[config.mk]
export PLATFORM = asap7
export DESIGN_NAME = bow_tx_apb_arbiter
export DESIGN_NICKNAME = d
export VERILOG_FILES = /design/src/rtl/bow_tx_apb_arbiter.sv
export SDC_FILE = /design/constraint.sdc
export NUM_CORES = 1
export LEC_CHECK = 0
export BUFFER_PORTS_ARGS = -buffer_cell BUFx2_ASAP7_75t_R
export CAP_MARGIN = 0
export CORE_AREA = 1 1 10.5 8.4
export CORNER = WC
export CTS_BUF_LIST = BUFx16f_ASAP7_75t_R
export CTS_CLUSTER_SIZE = 24
export DETAILED_ROUTE_END_ITERATION = 7
export DIE_AREA = 0 0 11.5 9.4
export GPL_TIMING_DRIVEN = 0
export PLACE_DENSITY = 0.83
export SLEW_MARGIN = 20
export SYNTH_ARGS = -nofsm -noshare
export SYNTH_HDL_FRONTEND = slang
export SYNTH_SLANG_ARGS = --single-unit
[constraint.sdc]
# times in ps, capacitances in fF
create_clock -name txclk -period 697 [get_ports txclk]
set_input_delay 104.55 -clock txclk [delete_from_list [all_inputs] [get_ports txclk]]
set_output_delay 104.55 -clock txclk [all_outputs]
set_load 3 [all_outputs]
[src/rtl/bow_tx_apb_arbiter.sv]
// bow_tx_apb_arbiter
// Round-robin arbiter and APB master sequencer for the BoW TX APB port.
// Two requesters share one APB write interface. Each accepted word runs
// through a SETUP/ACCESS cycle, waits for pready, and is aborted with a
// one-cycle timeout_err pulse if pready does not arrive in time.
// All APB and sideband outputs are registered; rN_ready is combinational.

module bow_tx_apb_arbiter #(
  parameter int DATA_W  = 16,
  parameter int TIMEOUT = 16,
  parameter int CNT_W   = 16
) (
  input  logic              txclk,
  input  logic              presetn,
  input  logic              enable,

  input  logic              r0_valid,
  output logic              r0_ready,
  input  logic [DATA_W-1:0] r0_data,
  input  logic              r0_fec,
  input  logic              r0_aux,

  input  logic              r1_valid,
  output logic              r1_ready,
  input  logic [DATA_W-1:0] r1_data,
  input  logic              r1_fec,
  input  logic              r1_aux,

  output logic              psel_tx,
  output logic              penable_tx,
  output logic              pwrite_tx,
  output logic [DATA_W-1:0] pwdata_tx,
  output logic              fec_out,
  output logic              aux_out,
  input  logic              pready,

  output logic              busy,
  output logic              grant_id,
  output logic              timeout_err,
  output logic [CNT_W-1:0]  xfer_cnt
);

  typedef enum logic [1:0] {
    IDLE   = 2'd0,
    SETUP  = 2'd1,
    ACCESS = 2'd2
  } state_t;

  // TIMEOUT is at most 255, so an 8-bit wait counter always suffices.
  localparam logic [7:0] LP_WAIT_LAST = 8'(TIMEOUT - 1);

  state_t      r_state;
  state_t      w_nextState;
  logic        r_lastGrant;
  logic [7:0]  r_waitCnt;

  logic        w_pick;
  logic        w_grantWindow;
  logic        w_accept;
  logic        w_done;
  logic        w_timeout;

  // Round-robin pick: prefer the requester that did not win last time.
  always_comb begin
    w_pick = 1'b0;
    if (r_lastGrant) begin
      w_pick = r0_valid ? 1'b0 : 1'b1;
    end else begin
      w_pick = r1_valid ? 1'b1 : 1'b0;
    end
  end

  // Only IDLE with enable high may hand out a grant; the pick makes the readies one-hot.
  always_comb begin
    w_grantWindow = enable && (r_state == IDLE);
    r0_ready      = w_grantWindow && r0_valid && (w_pick == 1'b0);
    r1_ready      = w_grantWindow && r1_valid && (w_pick == 1'b1);
    w_accept      = r0_ready || r1_ready;
  end

  // ACCESS ends on pready, or on the last allowed wait cycle without it (pready wins a tie).
  always_comb begin
    w_done    = (r_state == ACCESS) && pready;
    w_timeout = (r_state == ACCESS) && !pready && (r_waitCnt == LP_WAIT_LAST);
  end

  // Next-state logic for the IDLE -> SETUP -> ACCESS sequencer.
  always_comb begin
    w_nextState = r_state;
    case (r_state)
      IDLE: begin
        if (w_accept) begin
          w_nextState = SETUP;
        end
      end
      SETUP: begin
        w_nextState = ACCESS;
      end
      ACCESS: begin
        if (w_done || w_timeout) begin
          w_nextState = IDLE;
        end
      end
      default: begin
        w_nextState = IDLE;
      end
    endcase
  end

  // State register; reset drops the FSM straight back to IDLE.
  always_ff @(posedge txclk or negedge presetn) begin
    if (!presetn) begin
      r_state <= IDLE;
    end else begin
      r_state <= w_nextState;
    end
  end

  // APB strobes follow the next state so they change in the same cycle the state does.
  always_ff @(posedge txclk or negedge presetn) begin
    if (!presetn) begin
      psel_tx    <= 1'b0;
      penable_tx <= 1'b0;
      pwrite_tx  <= 1'b0;
    end else begin
      psel_tx    <= (w_nextState != IDLE);
      penable_tx <= (w_nextState == ACCESS);
      pwrite_tx  <= (w_nextState != IDLE);
    end
  end

  // Capture the winning word and sidebands at the handshake; they hold until the next accept.
  always_ff @(posedge txclk or negedge presetn) begin
    if (!presetn) begin
      pwdata_tx   <= '0;
      fec_out     <= 1'b0;
      aux_out     <= 1'b0;
      grant_id    <= 1'b0;
      r_lastGrant <= 1'b1;
    end else if (w_accept) begin
      grant_id    <= w_pick;
      r_lastGrant <= w_pick;
      if (w_pick) begin
        pwdata_tx <= r1_data;
        fec_out   <= r1_fec;
        aux_out   <= r1_aux;
      end else begin
        pwdata_tx <= r0_data;
        fec_out   <= r0_fec;
        aux_out   <= r0_aux;
      end
    end
  end

  // Wait counter counts ACCESS cycles and sits at zero everywhere else.
  always_ff @(posedge txclk or negedge presetn) begin
    if (!presetn) begin
      r_waitCnt <= '0;
    end else if ((r_state == ACCESS) && (w_nextState == ACCESS)) begin
      r_waitCnt <= r_waitCnt + 8'd1;
    end else begin
      r_waitCnt <= '0;
    end
  end

  // Completion counter (free-running wrap) and the one-cycle abort pulse.
  always_ff @(posedge txclk or negedge presetn) begin
    if (!presetn) begin
      xfer_cnt    <= '0;
      timeout_err <= 1'b0;
    end else begin
      timeout_err <= w_timeout;
      if (w_done) begin
        xfer_cnt <= xfer_cnt + CNT_W'(1);
      end
    end
  end

  assign busy = (r_state != IDLE);

endmodule

[asap7_excerpts/config.mk]
# Excerpt of asap7/config.mk
# A value set with ?= is a default, which the design's own settings replace.
export DONT_USE_CELLS          = *x1p*_ASAP7* *xp*_ASAP7*
export DONT_USE_CELLS          += SDF* ICG*
export IO_PLACER_H             ?= M4
export IO_PLACER_V             ?= M5
export PLACE_DENSITY ?= 0.60
export MIN_ROUTING_LAYER       ?= M2
export MIN_CLK_ROUTING_LAYER   ?= M4
export MAX_ROUTING_LAYER       ?= M7
[asap7_excerpts/tech.lef]
# Excerpt of asap7/lef/asap7_tech_1x_201209.lef
LAYER M1
  TYPE ROUTING ;
  DIRECTION VERTICAL ;
  PITCH 0.036 ;
  WIDTH 0.018 ;
END M1
LAYER M2
  TYPE ROUTING ;
  DIRECTION HORIZONTAL ;
  WIDTH 0.018 ;
  PITCH 0.045 0.036 ;
END M2
LAYER M3
  TYPE ROUTING ;
  DIRECTION VERTICAL ;
  PITCH 0.036 ;
  WIDTH 0.018 ;
END M3
LAYER M4
  TYPE ROUTING ;
  DIRECTION HORIZONTAL ;
  PITCH 0.048 ;
  WIDTH 0.024 ;
END M4
LAYER M5
  TYPE ROUTING ;
  DIRECTION VERTICAL ;
  PITCH 0.048 ;
  WIDTH 0.024 ;
END M5
LAYER M6
  TYPE ROUTING ;
  DIRECTION HORIZONTAL ;
  PITCH 0.064 ;
  WIDTH 0.032 ;
END M6
LAYER M7
  TYPE ROUTING ;
  DIRECTION VERTICAL ;
  PITCH 0.064 ;
  WIDTH 0.032 ;
  TYPE ROUTING ;
  DIRECTION VERTICAL ;
END M7
# Excerpt of asap7/lef/asap7sc7p5t_28_R_1x_220121a.lef
SITE asap7sc7p5t
  CLASS CORE ;
  SIZE 0.054 BY 0.270 ;
END asap7sc7p5t
[asap7_excerpts/setRC.tcl]
# Excerpt of asap7/setRC.tcl
# Resistance in kohm and capacitance in fF, per um of wire. Final timing uses extracted values instead.
set_layer_rc -layer M2 -resistance 4.62311E-02 -capacitance 1.84542E-01
set_layer_rc -layer M3 -resistance 3.63251E-02 -capacitance 1.53955E-01
set_layer_rc -layer M4 -resistance 2.03083E-02 -capacitance 1.89434E-01
set_layer_rc -layer M5 -resistance 1.93005E-02 -capacitance 1.71593E-01
set_layer_rc -layer M6 -resistance 1.18619E-02 -capacitance 1.76146E-01
set_layer_rc -layer M7 -resistance 1.25311E-02 -capacitance 1.47030E-01
set_wire_rc -signal -resistance 3.23151E-02 -capacitance 1.73323E-01
set_wire_rc -clock -resistance 5.13971E-02 -capacitance 1.44549E-01
[asap7_excerpts/cells.lib]
/* An excerpt, not the whole library; the values are those that the flow read. Cells: for some kinds
   of gate, the type with the most total area after synthesis of the first run. It also covers part
   of the worst setup path after synthesis of the first run. Some of that path's arcs have their
   delay table, with only the index points near the path's slews and loads. Of an arc's conditions,
   only those that set its delay on the path are kept. The other tables are samples, cut to their
   first index points. Units and nominal conditions, the same in each file, are given once.
   Everything else is left out. */
/* asap7/lib/NLDM/asap7sc7p5t_INVBUF_RVT_SS_nldm_220122.lib.gz */
library (asap7sc7p5t_INVBUF_RVT_SS_nldm_211120) {
  delay_model : table_lookup;
  capacitive_load_unit (1,ff);
  leakage_power_unit : "1pW";
  time_unit : "1ps";
  voltage_unit : "1V";
  input_threshold_pct_fall : 50;
  input_threshold_pct_rise : 50;
  nom_temperature : 100;
  nom_voltage : 0.63;
  output_threshold_pct_fall : 50;
  output_threshold_pct_rise : 50;
  slew_lower_threshold_pct_fall : 10;
  slew_lower_threshold_pct_rise : 10;
  slew_upper_threshold_pct_fall : 90;
  slew_upper_threshold_pct_rise : 90;
  operating_conditions (PVT_0P63V_100C) {
    process : 1;
    temperature : 100;
    voltage : 0.63;
  }
  lu_table_template (delay_template_7x7_x1) {
    variable_1 : input_net_transition;
    variable_2 : total_output_net_capacitance;
  }
  cell (BUFx3_ASAP7_75t_R) {
    area : 0.08748;
    pin (Y) {
      direction : output;
      function : "A";
      max_capacitance : 92.16;
      timing () {
        related_pin : "A";
        timing_sense : positive_unate;
        timing_type : combinational;
        cell_fall (delay_template_7x7_x1) {
          index_1 ("20, 40, 80");
          index_2 ("2.88, 5.76");
          values ( \
            "33.4763, 39.1304", \
            "40.4033, 46.0787", \
            "51.3206, 57.2445" \
          );
        }
      }
    }
    pin (A) {
      direction : input;
      capacitance : 0.587707;
      rise_capacitance : 0.587656;
      fall_capacitance : 0.587707;
    }
  }
  cell (INVx1_ASAP7_75t_R) {
    area : 0.04374;
    leakage_power () {
      value : 707.158;
    }
    pin (Y) {
      direction : output;
      function : "!A";
      max_capacitance : 46.08;
    }
    pin (A) {
      direction : input;
      capacitance : 0.578766;
      rise_capacitance : 0.578766;
      fall_capacitance : 0.578112;
    }
  }
}
/* asap7/lib/NLDM/asap7sc7p5t_OA_RVT_SS_nldm_211120.lib.gz */
library (asap7sc7p5t_OA_RVT_SS_nldm_211120) {
  cell (OA21x2_ASAP7_75t_R) {
    area : 0.10206;
    leakage_power () {
      value : 2495.68;
    }
    pin (Y) {
      direction : output;
      function : "(A1 * B) + (A2 * B)";
      max_capacitance : 92.16;
    }
    pin (A1) {
      direction : input;
      capacitance : 0.513005;
      rise_capacitance : 0.508331;
      fall_capacitance : 0.513005;
    }
    pin (A2) {
      direction : input;
      capacitance : 0.542924;
      rise_capacitance : 0.542924;
      fall_capacitance : 0.542145;
    }
    pin (B) {
      direction : input;
      capacitance : 0.531608;
      rise_capacitance : 0.531608;
      fall_capacitance : 0.525547;
    }
  }
}
/* asap7/lib/NLDM/asap7sc7p5t_SEQ_RVT_SS_nldm_220123.lib */
library (asap7sc7p5t_SEQ_RVT_SS_nldm_220123) {
  lu_table_template (delay_template_7x7) {
    variable_1 : input_net_transition;
    variable_2 : total_output_net_capacitance;
  }
  power_lut_template (passive_power_template_7x1) {
    variable_1 : input_transition_time;
  }
  cell (DFFASRHQNx1_ASAP7_75t_R) {
    area : 0.37908;
    leakage_power () {
      value : 4004.39;
    }
    pin (QN) {
      direction : output;
      function : "IQN";
      max_capacitance : 46.08;
      timing () {
        related_pin : "CLK";
        timing_sense : non_unate;
        timing_type : rising_edge;
        cell_fall (delay_template_7x7) {
          index_1 ("5, 10");
          index_2 ("1.44, 2.88, 5.76, 11.52");
          values ( \
            "89.6984, 103.894, 124.444, 157.11", \
            "91.5516, 105.75, 126.286, 158.988" \
          );
        }
      }
    }
    pin (CLK) {
      direction : input;
      capacitance : 0.433982;
      rise_capacitance : 0.433982;
      fall_capacitance : 0.433396;
      internal_power () {
        when : "(!D * !RESETN * !SETN * !QN)";
        rise_power (passive_power_template_7x1) {
          index_1 ("5, 10, 20");
          values ( \
            "0.212268, 0.210696, 0.208206" \
          );
        }
      }
    }
    pin (D) {
      direction : input;
      capacitance : 0.527811;
      rise_capacitance : 0.527811;
      fall_capacitance : 0.521693;
    }
    pin (RESETN) {
      direction : input;
      capacitance : 0.704025;
      rise_capacitance : 0.704025;
      fall_capacitance : 0.701066;
    }
    pin (SETN) {
      direction : input;
      capacitance : 1.02641;
      rise_capacitance : 1.02641;
      fall_capacitance : 1.0259;
    }
    ff (IQN,IQNN) {
      clear : "!SETN";
      clocked_on : "CLK";
      next_state : "!D";
      preset : "!RESETN";
    }
  }
}
/* asap7/lib/NLDM/asap7sc7p5t_SIMPLE_RVT_SS_nldm_211120.lib.gz */
library (asap7sc7p5t_SIMPLE_RVT_SS_nldm_211120) {
  lu_table_template (delay_template_7x7_x1) {
    variable_1 : input_net_transition;
    variable_2 : total_output_net_capacitance;
  }
  power_lut_template (power_template_7x7_x1) {
    variable_1 : input_transition_time;
    variable_2 : total_output_net_capacitance;
  }
  cell (AND3x1_ASAP7_75t_R) {
    area : 0.08748;
    leakage_power () {
      value : 1507.8;
    }
    pin (Y) {
      direction : output;
      function : "(A * B * C)";
      max_capacitance : 46.08;
      internal_power () {
        related_pin : "C";
        rise_power (power_template_7x7_x1) {
          index_1 ("5, 10, 20");
          index_2 ("0.72, 1.44");
          values ( \
            "0.080771, 0.0837725", \
            "0.0788434, 0.0817782", \
            "0.0761583, 0.0789073" \
          );
        }
      }
    }
    pin (A) {
      direction : input;
      capacitance : 0.548668;
      rise_capacitance : 0.547046;
      fall_capacitance : 0.548668;
    }
    pin (B) {
      direction : input;
      capacitance : 0.511133;
      rise_capacitance : 0.511133;
      fall_capacitance : 0.501984;
    }
    pin (C) {
      direction : input;
      capacitance : 0.510343;
      rise_capacitance : 0.510343;
      fall_capacitance : 0.499426;
    }
  }
  cell (NAND2x1_ASAP7_75t_R) {
    area : 0.08748;
    leakage_power () {
      value : 1019.9;
    }
    pin (Y) {
      direction : output;
      function : "(!A) + (!B)";
      max_capacitance : 46.08;
    }
    pin (A) {
      direction : input;
      capacitance : 0.924899;
      rise_capacitance : 0.924899;
      fall_capacitance : 0.89242;
    }
    pin (B) {
      direction : input;
      capacitance : 0.924444;
      rise_capacitance : 0.924352;
      fall_capacitance : 0.924444;
    }
  }
  cell (OR3x1_ASAP7_75t_R) {
    area : 0.08748;
    pin (Y) {
      direction : output;
      function : "(A) + (B) + (C)";
      max_capacitance : 46.08;
      timing () {
        related_pin : "B";
        timing_sense : positive_unate;
        timing_type : combinational;
        cell_fall (delay_template_7x7_x1) {
          index_1 ("40, 80");
          index_2 ("0.72, 1.44");
          values ( \
            "49.9718, 55.5064", \
            "57.4705, 63.2275" \
          );
        }
      }
    }
    pin (A) {
      direction : input;
      capacitance : 0.549179;
      rise_capacitance : 0.549179;
      fall_capacitance : 0.548439;
    }
    pin (B) {
      direction : input;
      capacitance : 0.510903;
      rise_capacitance : 0.504309;
      fall_capacitance : 0.510903;
    }
    pin (C) {
      direction : input;
      capacitance : 0.511424;
      rise_capacitance : 0.50249;
      fall_capacitance : 0.511424;
    }
  }
  cell (OR5x1_ASAP7_75t_R) {
    area : 0.11664;
    pin (Y) {
      direction : output;
      function : "(A) + (B) + (C) + (D) + (E)";
      max_capacitance : 46.08;
      timing () {
        related_pin : "D";
        timing_sense : positive_unate;
        timing_type : combinational;
        cell_fall (delay_template_7x7_x1) {
          index_1 ("20, 40");
          index_2 ("0.72, 1.44");
          values ( \
            "72.6214, 79.7066", \
            "75.9131, 82.9926" \
          );
        }
      }
      timing () {
        related_pin : "E";
        timing_sense : positive_unate;
        timing_type : combinational;
        cell_fall (delay_template_7x7_x1) {
          index_1 ("5, 10, 20, 40");
          index_2 ("0.72, 1.44");
          values ( \
            "70.6392, 77.7301", \
            "71.802, 78.8959", \
            "73.7134, 80.7947", \
            "76.7967, 83.8743" \
          );
        }
      }
    }
    pin (A) {
      direction : input;
      capacitance : 0.483058;
      rise_capacitance : 0.483058;
      fall_capacitance : 0.480976;
    }
    pin (B) {
      direction : input;
      capacitance : 0.434739;
      rise_capacitance : 0.428503;
      fall_capacitance : 0.434739;
    }
    pin (C) {
      direction : input;
      capacitance : 0.433194;
      rise_capacitance : 0.425076;
      fall_capacitance : 0.433194;
    }
    pin (D) {
      direction : input;
      capacitance : 0.434474;
      rise_capacitance : 0.424912;
      fall_capacitance : 0.434474;
    }
    pin (E) {
      direction : input;
      capacitance : 0.47167;
      rise_capacitance : 0.461119;
      fall_capacitance : 0.47167;
    }
  }
  cell (XNOR2x1_ASAP7_75t_R) {
    area : 0.17496;
    pin (Y) {
      direction : output;
      function : "(A * B) + (!A * !B)";
      max_capacitance : 46.08;
      timing () {
        related_pin : "B";
        timing_sense : negative_unate;
        timing_type : combinational;
        when : "!A";
        cell_rise (delay_template_7x7_x1) {
          index_1 ("20, 40");
          index_2 ("0.72, 1.44");
          values ( \
            "18.6137, 23.3377", \
            "22.6811, 28.1263" \
          );
        }
      }
    }
    pin (A) {
      direction : input;
      capacitance : 1.3931;
      rise_capacitance : 1.38115;
      fall_capacitance : 1.3931;
    }
    pin (B) {
      direction : input;
      capacitance : 1.40192;
      rise_capacitance : 1.39616;
      fall_capacitance : 1.40192;
    }
  }
}
**Yosys cells after proc, flatten, opt, wreduce, memory -nomap -nowiden**

Cells that the tools add are included.
Widths: inputs -> output; s select.

- Equality and inequality tests: 4
- Mux-type cells: 10
- Reductions and logical operators: 15
- Bitwise operators: 1
- $add $sub $neg: 2

Operator list:

| cell | count |
|---|---|
| $add 16x1->16 const B | 1 |
| $mux 16 | 1 |
| $logic_and 1x1->1 | 9 |
| $add 8x1->8 const B | 1 |
| $eq 8x4->1 const B | 1 |
| $mux 8 | 1 |
| $pmux 2 s3 | 1 |
| $mux 1 | 5 |
| $eq 2x2->1 const B | 2 |
| $mux 2 | 2 |
| $reduce_bool 2->1 | 2 |
| $eq 2x1->1 const B | 1 |
| $logic_not 2->1 | 1 |
| $logic_or 1x1->1 | 2 |
| $logic_not 1->1 | 1 |
| $not 1->1 | 1 |

- Bits of input ports: 42
- Output and inout bits: 42
- Logic and storage cells: 43
- Flip-flop bits (word level): 49

**Depth between registers and ports, before layout**

Gate-level depths: netlist of the first run.

- Word-level depth: 10
- Depth in mapped cells: 6
- Gate-level depth less buffers: 4

**Least setup slack after synthesis of the first run**

No wires, ideal clock.

- Path type: register -> register
- Start point: register xfer_cnt[1]
- End point: register xfer_cnt[11]
- Arrival: 365.9 ps
- Cell stages (with the launch flop): 6
- Data required time: 658.3 ps
- Period minus slack after synthesis: 404.6 ps
- Path buffers: 1
- Slack: 292.4 ps
- Path through: DFFASRHQNx1 OR3x1 OR5x1 BUFx3 OR5x1 XNOR2x1

- Word-level cells in the longest chain between the ends: 1

Ends and longest elaborated chain:

| what | line | text |
|---|---|---|
| from (decl) | 40 | `output logic [CNT_W-1:0] xfer_cnt` |
| from (signal assigned) | 174 | `xfer_cnt <= xfer_cnt + CNT_W'(1);` |
| $add 16x1->16 | 174 |  |

Every way passes these cells.
A chain may end at the register's enable or synchronous reset.

**Final worst setup path of the first run**

- Start point: register r_lastGrant
- End point: output r0_ready

- Word-level cells in the longest chain between the ends: 3

Ends and longest elaborated chain:

| what | line | text |
|---|---|---|
| from (decl) | 54 | `logic r_lastGrant;` |
| from (signal assigned) | 142 | `r_lastGrant <= w_pick;` |
| $mux 1 | 66 | `if (r_lastGrant) begin` |
| $not 1->1 | 76 | `r0_ready = w_grantWindow && r0_valid && (w_pick == 1'b0);` |
| $logic_and 1x1->1 | 76 |  |
| to (decl) | 18 | `output logic r0_ready,` |

Every way passes these cells.

**The excerpt's cells in the synthesized netlist of the first run**

Cells by type:

| cell type | count | area (µm²) |
|---|---|---|
| DFFASRHQNx1 | 48 | 18.196 |
| AND3x1 | 28 | 2.449 |
| NAND2x1 | 24 | 2.100 |
| INVx1 | 45 | 1.968 |
| OA21x2 | 19 | 1.939 |
| XNOR2x1 | 5 | 0.875 |
| OR3x1 | 9 | 0.787 |
| OR5x1 | 4 | 0.467 |
| BUFx3 | 1 | 0.087 |
| types not in the excerpt (11) | 71 | 7.217 |
| all cells | 254 | 36.086 |

**Slew, load and delay along the worst setup path after synthesis of the first run**

No wires, ideal clock.

- Path type: register -> register
- Clock arrival at the launching flip-flop: 0.0 ps

Arc by arc:

| cell type | timing arc | edge in and out | input transition (ps) | output load (fF) | arc delay (ps) | output arrival (ps) |
|---|---|---|---|---|---|---|
| DFFASRHQNx1 | CLK->QN | rise->fall | 0.0 | 3.21 | 104.4 | 104.4 |
| OR3x1 | B->Y | fall->fall | 63.2 | 0.47 | 52.4 | 156.7 |
| OR5x1 | E->Y | fall->fall | 17.4 | 0.59 | 71.9 | 228.7 |
| BUFx3 | A->Y | fall->fall | 25.0 | 4.11 | 37.6 | 266.3 |
| OR5x1 | D->Y | fall->fall | 21.3 | 1.40 | 79.5 | 345.8 |
| XNOR2x1 | B->Y | fall->rise | 33.9 | 0.53 | 20.0 | 365.9 |

- Arrival: 365.9 ps
- Data required time: 658.3 ps
- Slack: 292.4 ps

==> results of run 1 <==
## stage by stage
step	instances	total power (µW)	cell area, µm²	setup WS (ps)
final	446	304	47.5	195
after global routing	446	314	47.5	183
after CTS	446	305	47.5	194
after detailed placement	438	242	45.8	239
after global placement	438	239	45.8	241
after floorplan	301	203	38.1	292
## worst max-delay path, delay by kind of cell, from the launching register on
family / cells / cell delay, ps
simple gates: 2 / 82
buf+inv: 3 / 148
flops: 1 / 110
## area by class of cell
class                      count  share of cell area
timing repair buffer          83               0.128
clock buffer                   5              0.0337
buffer                        12              0.0187
tap                           54              0.0331
multi-input combinational    148               0.315
inverter                      45              0.0414
tie                           48              0.0442
clock inverter                 3             0.00307
sequential                    48               0.383
## how the worst max path moves through the flow
stage               cells past startpoint  slack (ps)            to        start
finish                                  5         195      r0_ready  r_lastGrant
CTS                                     5         194      r0_ready  r_lastGrant
detailed placement                      6         239      r0_ready     r1_valid
global route                            5         183      r0_ready  r_lastGrant
global placement                        6         241      r0_ready     r1_valid
floorplan                               5         292  xfer_cnt[11]  xfer_cnt[1]
## cells by family after synthesis
group	after synthesis
DFF	48
xor gates and xnor gates	17
and+or+nand+nor	86
AOI/OAI and AO/OA	45
buffers and inverters	57
other	1
## metal layers
layer | vias up | part of all wire
M1 | 1037 | -
M2 | 1463 | 0.35
M3 | 213 | 0.47
M4 | 44 | 0.14
M5 | 0 | 0.049
M6 | 0 | 0
M7 | - | 0
## registers in the layout (all words and copies together), names as in the netlist
signal       flops
pwdata_tx       16
grant_id         1
r_state          1
penable_tx       1
xfer_cnt        16
fec_out          1
pwrite_tx        1
aux_out          1
r_waitCnt        8
r_lastGrant      1
timeout_err      1
## placed cells by master (no fill, tap or decap), types with 10 or more instances in the layout
cell type,n
TIEHIx1_ASAP7_75t_R,48
BUFx2_ASAP7_75t_R,93
OA21x2_ASAP7_75t_R,19
AND3x1_ASAP7_75t_R,28
NAND2x1_ASAP7_75t_R,24
INVx1_ASAP7_75t_R,47
OR4x1_ASAP7_75t_R,10
DFFASRHQNx1_ASAP7_75t_R,48
AO21x1_ASAP7_75t_R,20
## report_power, final
| group | internal (µW) | switching [µW] | leakage (µW) |
|---|---|---|---|
| Sequential | 88.6 | 19.1 | 0.116 |
| Clock | 39.4 | 23.4 | 0.0368 |
| Combinational | 64.5 | 68.7 | 0.284 |
| Total | 192 | 111 | 0.436 |
==> key figures, run 1 <==
Run status
  • Status: finished, final reports clean

Worst setup path
  • Worst Path Arrival: 398 ps
  • Endpoint of the most critical register-to-register path: pwdata_tx[6]
  • Setup slack on the worst flop-to-flop path: 251 ps
  • CP peak stage delay: 110 ps
  • Worst Setup Path Type: reg2out
  • Worst Reg-to-Reg Cells: 5
  • Slowest cell on the critical path: DFFASRHQNx1_ASAP7_75t_R
  • Most frequent CP cell: BUFx2_ASAP7_75t_R
  • Top fanout value on the critical path: 10
  • Worst r2r src: penable_tx
  • Worst Setup Start Kind: flip-flop
  • Critical Path RT: 592 ps
  • Kind of end point of the critical path: output port
  • Critical path cell sequence: NAND2x1, BUFx2, BUFx2, AND3x1, BUFx2

Floorplanning
  • Top-level I/O count: 84
  • Area of the core region: 68.9 µm²
  • X dimension of the die: 11.5 µm
  • Floorplan die area: 108 µm²
  • Number of rows in the core area: 27
  • Die Height: 9.40 µm
  • Effective utilization at floorplan: 0.524

Logic synthesis
  • Post-synthesis compound-gate area fraction: 0.122
  • Number of cells produced by synthesis: 254
  • Share of synthesized area occupied by flip-flops and latches: 0.504
  • Number of synthesized register bits: 48
  • Simple-gate share of the synthesized area: 0.216
  • Most instantiated library cell after synthesis: DFFASRHQNx1_ASAP7_75t_R
  • Post-synthesis area per instance: 0.142 µm²
  • Largest family of logic cells by synthesized area: simple AND/OR/NAND/NOR gates
  • Async SR Flop Fraction: 1.00
  • Top flip-flop cell by instance count after synthesis: DFFASRHQNx1_ASAP7_75t_R
  • Netlist cell types: 20
  • Ranking of synthesized cells by area: DFFASRHQNx1_ASAP7_75t_R, AND3x1_ASAP7_75t_R, NAND2x1_ASAP7_75t_R
  • Yosys top cell by area: DFFASRHQNx1_ASAP7_75t_R
  • Xor-xnor portion of the synthesized cell area: 0.0776
  • Proportion of netlist area held by the largest area contributor: 0.504
  • Most instantiated cells after synthesis: DFFASRHQNx1_ASAP7_75t_R, INVx1_ASAP7_75t_R, AND3x1_ASAP7_75t_R, NAND2x1_ASAP7_75t_R, AO21x1_ASAP7_75t_R
  • Post-synthesis instance area: 36.1 µm²
  • Adder-Cell Fraction of Synth Area: 0
  • Ys Warns: 1

Cells and area
  • Share of layout cells above drive strength 1: 0.365
  • Utilization after layout: 0.690
  • Growth of design area from synthesis to finish: 31.7%
  • Layout net count: 433
  • Multi-input gate area in the final layout: 15.0 µm²
  • Antenna diodes: 0
  • Total area of sequential cells: 18.2 µm²
  • Layout filler cell count: 383

CTS
  • CTS tree: built
  • Clk sinks: 48
  • H-Tree Level Count: 2
  • Clock insertion delay at the later pin of the skew report: 56 ps
  • Deepest clock path buffer count: 2
  • Post-cts hold buffer count: 0
  • Postcts setup bufs: 0
  • Quantity of gates resized following cts: 0
  • Clock-pin slew of the registers on the worst-case setup and hold paths: 15 ps
  • Clock tree root driver cell: BUFx16f_ASAP7_75t_R
  • Total clock buffers created by CTS: 5

STA
  • Worst-case hold slack: 86.0 ps
  • Final setup violation count: 0
  • Final hold viol count: 0
  • Final worst clock skew: 3.16 ps
  • Final cycle utilization of the critical path: 0.721
  • Actual slew at the worst max-slew pin: 231 ps
  • Maximum clock frequency: 1990 MHz
  • Worst max-slew margin expressed relative to the limit: 0.277
  • Post-route setup TNS: 0 ps
  • Minimum clock period after layout: 502 ps
  • Count of final max-slew check failures: 0
  • RSZ-0062 raised after global routing: no

GRT
  • M4 usage in global routing: 0.0520
  • Maximum number of pins on one net before global-route repair: 49
  • Number of global-route vias before repair: 2655
  • M3 demand-to-capacity share in global routing: 0.168
  • Aggregate global-route resource usage: 0.0894
  • Top Usage Layer GRT: M2
  • Global-route congestion overflow total: 0
  • Wire length of the first global-routing pass: 1.25 mm
  • M2 track demand over resource in global routing: 0.193

Route
  • M4 layer wire length in the routed design: 103 µm
  • Drt wl/cell: 1.70 µm
  • Initial DRC Count: 48
  • Total DRC errors in the routed layout: 0
  • Total vias in the final route: 2757
  • Total wirelength of the detailed-routed design: 758 µm
  • DR vias/cell: 6.18
  • Number of nets with antenna violations after routing: 0
  • Length of routed M3 wiring: 353 µm
  • Number of search-and-repair iterations in the first detailed-routing pass: 3
  • M2 wire length: 263 µm

Power and ir drop
  • Leak pwr: 0.436 µW
  • Power per cell area: 6400 mW/mm²
  • Max IR drop VDD: 2260 µV

Placed design
  • Buffers on Ports: 83
  • RD Place Congestion: 0.553
  • Half-perimeter wire length after placement: 573 µm

Job
  • Number of maximum-capacitance constraint violations: 0

Min path
  • Kind of path behind the tightest hold check: in2async
(Power assumes the default switching activity.)
==> run 2: changes to the inputs <==
--- a/config.mk
+++ b/config.mk
@@ -5,16 +5,17 @@
 export SDC_FILE = /design/constraint.sdc
 export NUM_CORES = 1
 export LEC_CHECK = 0
+export ABC_AREA = 1
 export BUFFER_PORTS_ARGS = -buffer_cell BUFx2_ASAP7_75t_R
 export CAP_MARGIN = 0
-export CORE_AREA = 1 1 10.5 8.4
+export CORE_AREA = 1 1 11.3 9
 export CORNER = WC
 export CTS_BUF_LIST = BUFx16f_ASAP7_75t_R
 export CTS_CLUSTER_SIZE = 24
 export DETAILED_ROUTE_END_ITERATION = 7
-export DIE_AREA = 0 0 11.5 9.4
+export DIE_AREA = 0 0 12.3 10
 export GPL_TIMING_DRIVEN = 0
-export PLACE_DENSITY = 0.83
+export PLACE_DENSITY = 0.8
 export SLEW_MARGIN = 20
 export SYNTH_ARGS = -nofsm -noshare
 export SYNTH_HDL_FRONTEND = slang
==> constraint.sdc (replaced) <==
# times in ps, capacitances in fF
create_clock -name txclk -period 518 [get_ports txclk]
set_input_delay 77.7 -clock txclk [delete_from_list [all_inputs] [get_ports txclk]]
set_output_delay 77.7 -clock txclk [all_outputs]
set_load 3 [all_outputs]
==> run 2 against run 1 <==
  * Clock-buffer cell count unchanged
  * Critical path type unchanged
  * Critical path depth is 1 lower
  * Clock power increased by 37%
  * Sequential power rose by 20%
  * Final cell count grew 15%
  * Final area increased by 13%
  * Critical endpoint is now r1_ready
  * Wire length decreased by 5.0%
  * Highest routed layer unchanged
  * Die area grew 14%
  * Non-clock buffer count decreased by 1
==> key figures, run 2 <==
GRT
  • Aggregate global-route resource usage: 0.0740 (-0.0154)
  • Number of global-route vias before repair: 2837 (+6.9%)
  • Wire length of the first global-routing pass: 1.20 mm (-4.1%)
  • Maximum number of pins on one net before global-route repair: 25 (-49%)
  • Global-route congestion overflow total: 0 (unchanged)

STA
  • Actual slew at the worst max-slew pin: 155 ps (-76.5 ps)
  • Final setup violation count: 0 (unchanged)
  • Final cycle utilization of the critical path: 0.750
  • Worst max-slew margin expressed relative to the limit: 0.516 (+0.239)
  • Maximum clock frequency: 2570 MHz
  • Final hold viol count: 0 (unchanged)
  • Post-route setup slack: 129 ps (-65.2 ps)
  • Post-route setup TNS: 0 ps (unchanged)
  • Final worst clock skew: 2.81 ps (-0.350 ps)
  • Minimum clock period after layout: 389 ps
  • RSZ-0062 raised after global routing: no
  • Count of final max-slew check failures: 0 (unchanged)

Floorplanning
  • Die Height: 10 µm (+6.4%)
  • Top-level I/O count: 84 (unchanged)
  • Number of rows in the core area: 29 (+7.4%)
  • Area of the core region: 80.3 µm² (+17%)
  • Floorplan die area: 123 µm² (+14%)
  • Effective utilization at floorplan: 0.518 (-0.00549)
  • X dimension of the die: 12.3 µm (+7.0%)

Cells and area
  • Layout filler cell count: 469 (+22%)
  • Layout net count: 495 (+14%)
  • Fin area: 53.8 µm² (+13%)
  • Most used cells in the layout excluding fill and tap cells: BUFx2_ASAP7_75t_R, INVx1_ASAP7_75t_R, DFFASRHQNx1_ASAP7_75t_R, TIEHIx1_ASAP7_75t_R, NOR2x1_ASAP7_75t_R
  • Commonest non-fill, non-tap cell in the layout: BUFx2_ASAP7_75t_R
  • Filler-free cell count of the finished design: 512 (+15%)
  • Growth of design area from synthesis to finish: 29.3%
  • Share of layout cells above drive strength 1: 0.341 (-0.0234)
  • Top Registers: pwdata_tx (16), xfer_cnt (16), r_waitCnt (8)
  • Antenna diodes: 0 (unchanged)

Logic synthesis
  • Async SR Flop Fraction: 1.00 (unchanged)
  • Xor-xnor portion of the synthesized cell area: 0.0462 (-0.0314)
  • Number of synthesized register bits: 48 (unchanged)
  • Post-synthesis instance area: 41.6 µm² (+15%)
  • Top flip-flop cell by instance count after synthesis: DFFASRHQNx1_ASAP7_75t_R
  • Simple-gate share of the synthesized area: 0.276 (+0.0594)
  • Largest family of logic cells by synthesized area: simple AND/OR/NAND/NOR gates
  • Netlist cell types: 29 (+45%)
  • Proportion of netlist area held by the largest area contributor: 0.437 (-0.0673)
  • Most instantiated cells after synthesis: INVx1_ASAP7_75t_R, DFFASRHQNx1_ASAP7_75t_R, NOR2x1_ASAP7_75t_R, AND2x2_ASAP7_75t_R, AO21x1_ASAP7_75t_R
  • Yosys top cell by area: DFFASRHQNx1_ASAP7_75t_R
  • Post-synthesis area per instance: 0.133 µm² (-6.7%)
  • Share of synthesized area occupied by flip-flops and latches: 0.437 (-0.0673)
  • Ys Warns: 1 (unchanged)
  • Most instantiated library cell after synthesis: INVx1_ASAP7_75t_R
  • Ranking of synthesized cells by area: DFFASRHQNx1_ASAP7_75t_R, NOR2x1_ASAP7_75t_R, INVx1_ASAP7_75t_R
  • Adder-Cell Fraction of Synth Area: 0 (unchanged)
  • Number of cells produced by synthesis: 314 (+24%)
  • Post-synthesis compound-gate area fraction: 0.141 (+0.0191)

Placed design
  • Half-perimeter wire length after placement: 593 µm (+3.6%)
  • Placed instance count: 504 (+15%)
  • Post-Place Cell Area: 52.0 µm² (+14%)
  • Buffers on Ports: 83 (unchanged)
  • Post-placement worst setup slack: 136 ps (-103 ps)
  • RD Place Congestion: 0.545 (-1.6%)

CTS
  • CTS tree: built
  • Clock-pin slew of the registers on the worst-case setup and hold paths: 17 ps (about the same)
  • Postcts setup bufs: 0 (unchanged)
  • Clock tree root driver cell: BUFx16f_ASAP7_75t_R
  • Clock insertion delay at the later pin of the skew report: 55 ps (about the same)
  • Clk sinks: 48 (unchanged)
  • Post-cts hold buffer count: 0 (unchanged)
  • Deepest clock path buffer count: 2 (unchanged)
  • H-Tree Level Count: 2 (unchanged)
  • Quantity of gates resized following cts: 0 (unchanged)
  • Total clock buffers created by CTS: 5 (unchanged)

Worst setup path
  • Worst Path Arrival: 311 ps (-87 ps)
  • Slowest cell on the critical path: DFFASRHQNx1_ASAP7_75t_R
  • Total number of cells along the worst setup path: 4 (-1)
  • Bufs and invs on worst path: 2 (-1)
  • Worst Reg-to-Reg Cells: 5 (unchanged)
  • Critical Path RT: 440 ps (-152 ps)
  • Kind of end point of the critical path: output port
  • Critical path cell sequence: AND3x1, INVx1, NOR2x1, BUFx2
  • Worst Setup Path Type: reg2out
  • Worst Setup Start Kind: flip-flop
  • Top fanout value on the critical path: 5 (-5)
  • CP peak stage delay: 114 ps (+4 ps)
  • Top cell family by delay on the critical path: flip-flops

Power and ir drop
  • Switching share of total power: 0.387 (+0.0216)
  • Net Switching: 158 µW (+42%)
  • Combinational group share of total power: 0.471 (+0.032)
  • Fraction of power consumed by the clock network: 0.211 (+0.004)
  • Power per cell area: 7570 mW/mm² (+18%)
  • Overall power: 408 µW (+34%)
  • Internal power: 249 µW (+29%)
  • Max IR drop VDD: 5520 µV (+140%)
  • Share of total power in sequential cells: 0.318 (-0.037)
  • Leak pwr: 0.553 µW (+27%)

Min path
  • Kind of path behind the tightest hold check: in2async

Run status
  • Status: finished, final reports clean

Route
  • DR vias/cell: 5.60 (-9.4%)
  • Total DRC errors in the routed layout: 0 (unchanged)
  • Drt wl/cell: 1.41 µm (-17%)
  • Total vias in the final route: 2869 (+4.1%)
  • Number of nets with antenna violations after routing: 0 (unchanged)
  • Number of search-and-repair iterations in the first detailed-routing pass: 4 (+1)
  • Initial DRC Count: 25 (-48%)
  • Total wirelength of the detailed-routed design: 720 µm (-5.0%)

Job
  • Number of maximum-capacitance constraint violations: 0 (unchanged)
==> run 2: cells by family after synthesis <==
group	after synthesis
AND/OR/NAND/NOR	118
buffers and inverters	78
flip-flops	48
other	1
AO/OA/AOI/OAI	57
XOR/XNOR	12
==> run 2: cell type report <==
| cell class | count | area [µm²] | share of cell area |
|---|---|---|---|
| Tie cell | 48 | 2.10 | 0.0390 |
| Inverter | 69 | 3.08 | 0.0572 |
| Clock buffer | 5 | 1.60 | 0.0298 |
| Timing Repair Buffer | 85 | 6.65 | 0.124 |
| Sequential cell | 48 | 18.2 | 0.338 |
| Tap cell | 58 | 1.69 | 0.0314 |
| Buffer | 9 | 1.06 | 0.0198 |
| Clock inverter | 3 | 0.190 | 0.00352 |
| Multi-Input combinational cell | 187 | 19.3 | 0.358 |
==> run 2: worst reg2reg max path, stage by stage, from the launching register on <==
cell,delay [ps]
DFFASRHQNx1_ASAP7_75t_R,114
AND3x4_ASAP7_75t_R,70
NAND2x2_ASAP7_75t_R,38
NOR2x2_ASAP7_75t_R,37
AND2x2_ASAP7_75t_R,44
XOR2x2_ASAP7_75t_R,49
==> run 2: power by group through the flow <==
| stage | combinational [µW] | clock [µW] | sequential (µW) |
|---|---|---|---|
| 2_1_floorplan | 147 | 0 | 129 |
| 3_3_place_gp | 191 | 0 | 131 |
| 3_5_place_dp | 194 | 0 | 131 |
| 4_1_cts | 194 | 86.7 | 130 |
| 5_1_grt | 202 | 89.1 | 132 |
| 6_report | 192 | 85.9 | 130 |
==> run 2: metrics by stage <==
step           hold slack [ps]  utilization
2_1_floorplan             34.9            -
3_3_place_gp               100        0.640
3_5_place_dp              74.3        0.648
4_1_cts                   15.3        0.670
5_1_grt                   15.2        0.670
6_report                  15.3        0.670
==> run 2: worst paths after layout <==
check	startpoint	end	slack, ps
setup / recovery	r_state[0]	r1_ready	129
min in group txclk	r1_data[10]	pwdata_tx[10]	73
setup reg to reg	r_state[0]	xfer_cnt[9]	134
hold reg to reg	grant_id	grant_id	101
hold / removal	presetn	xfer_cnt[12]	15
max in group asynchronous	presetn	r_lastGrant	420
==> run 2: routing by layer <==
layer  track usage  vias up  wire (µm)
M1               -     1167          -
M2           0.155     1513        274
M3           0.138      155        323
M4          0.0488       34         93
M5          0.0227        0         29
M6               0        0          0
M7               0        -          0
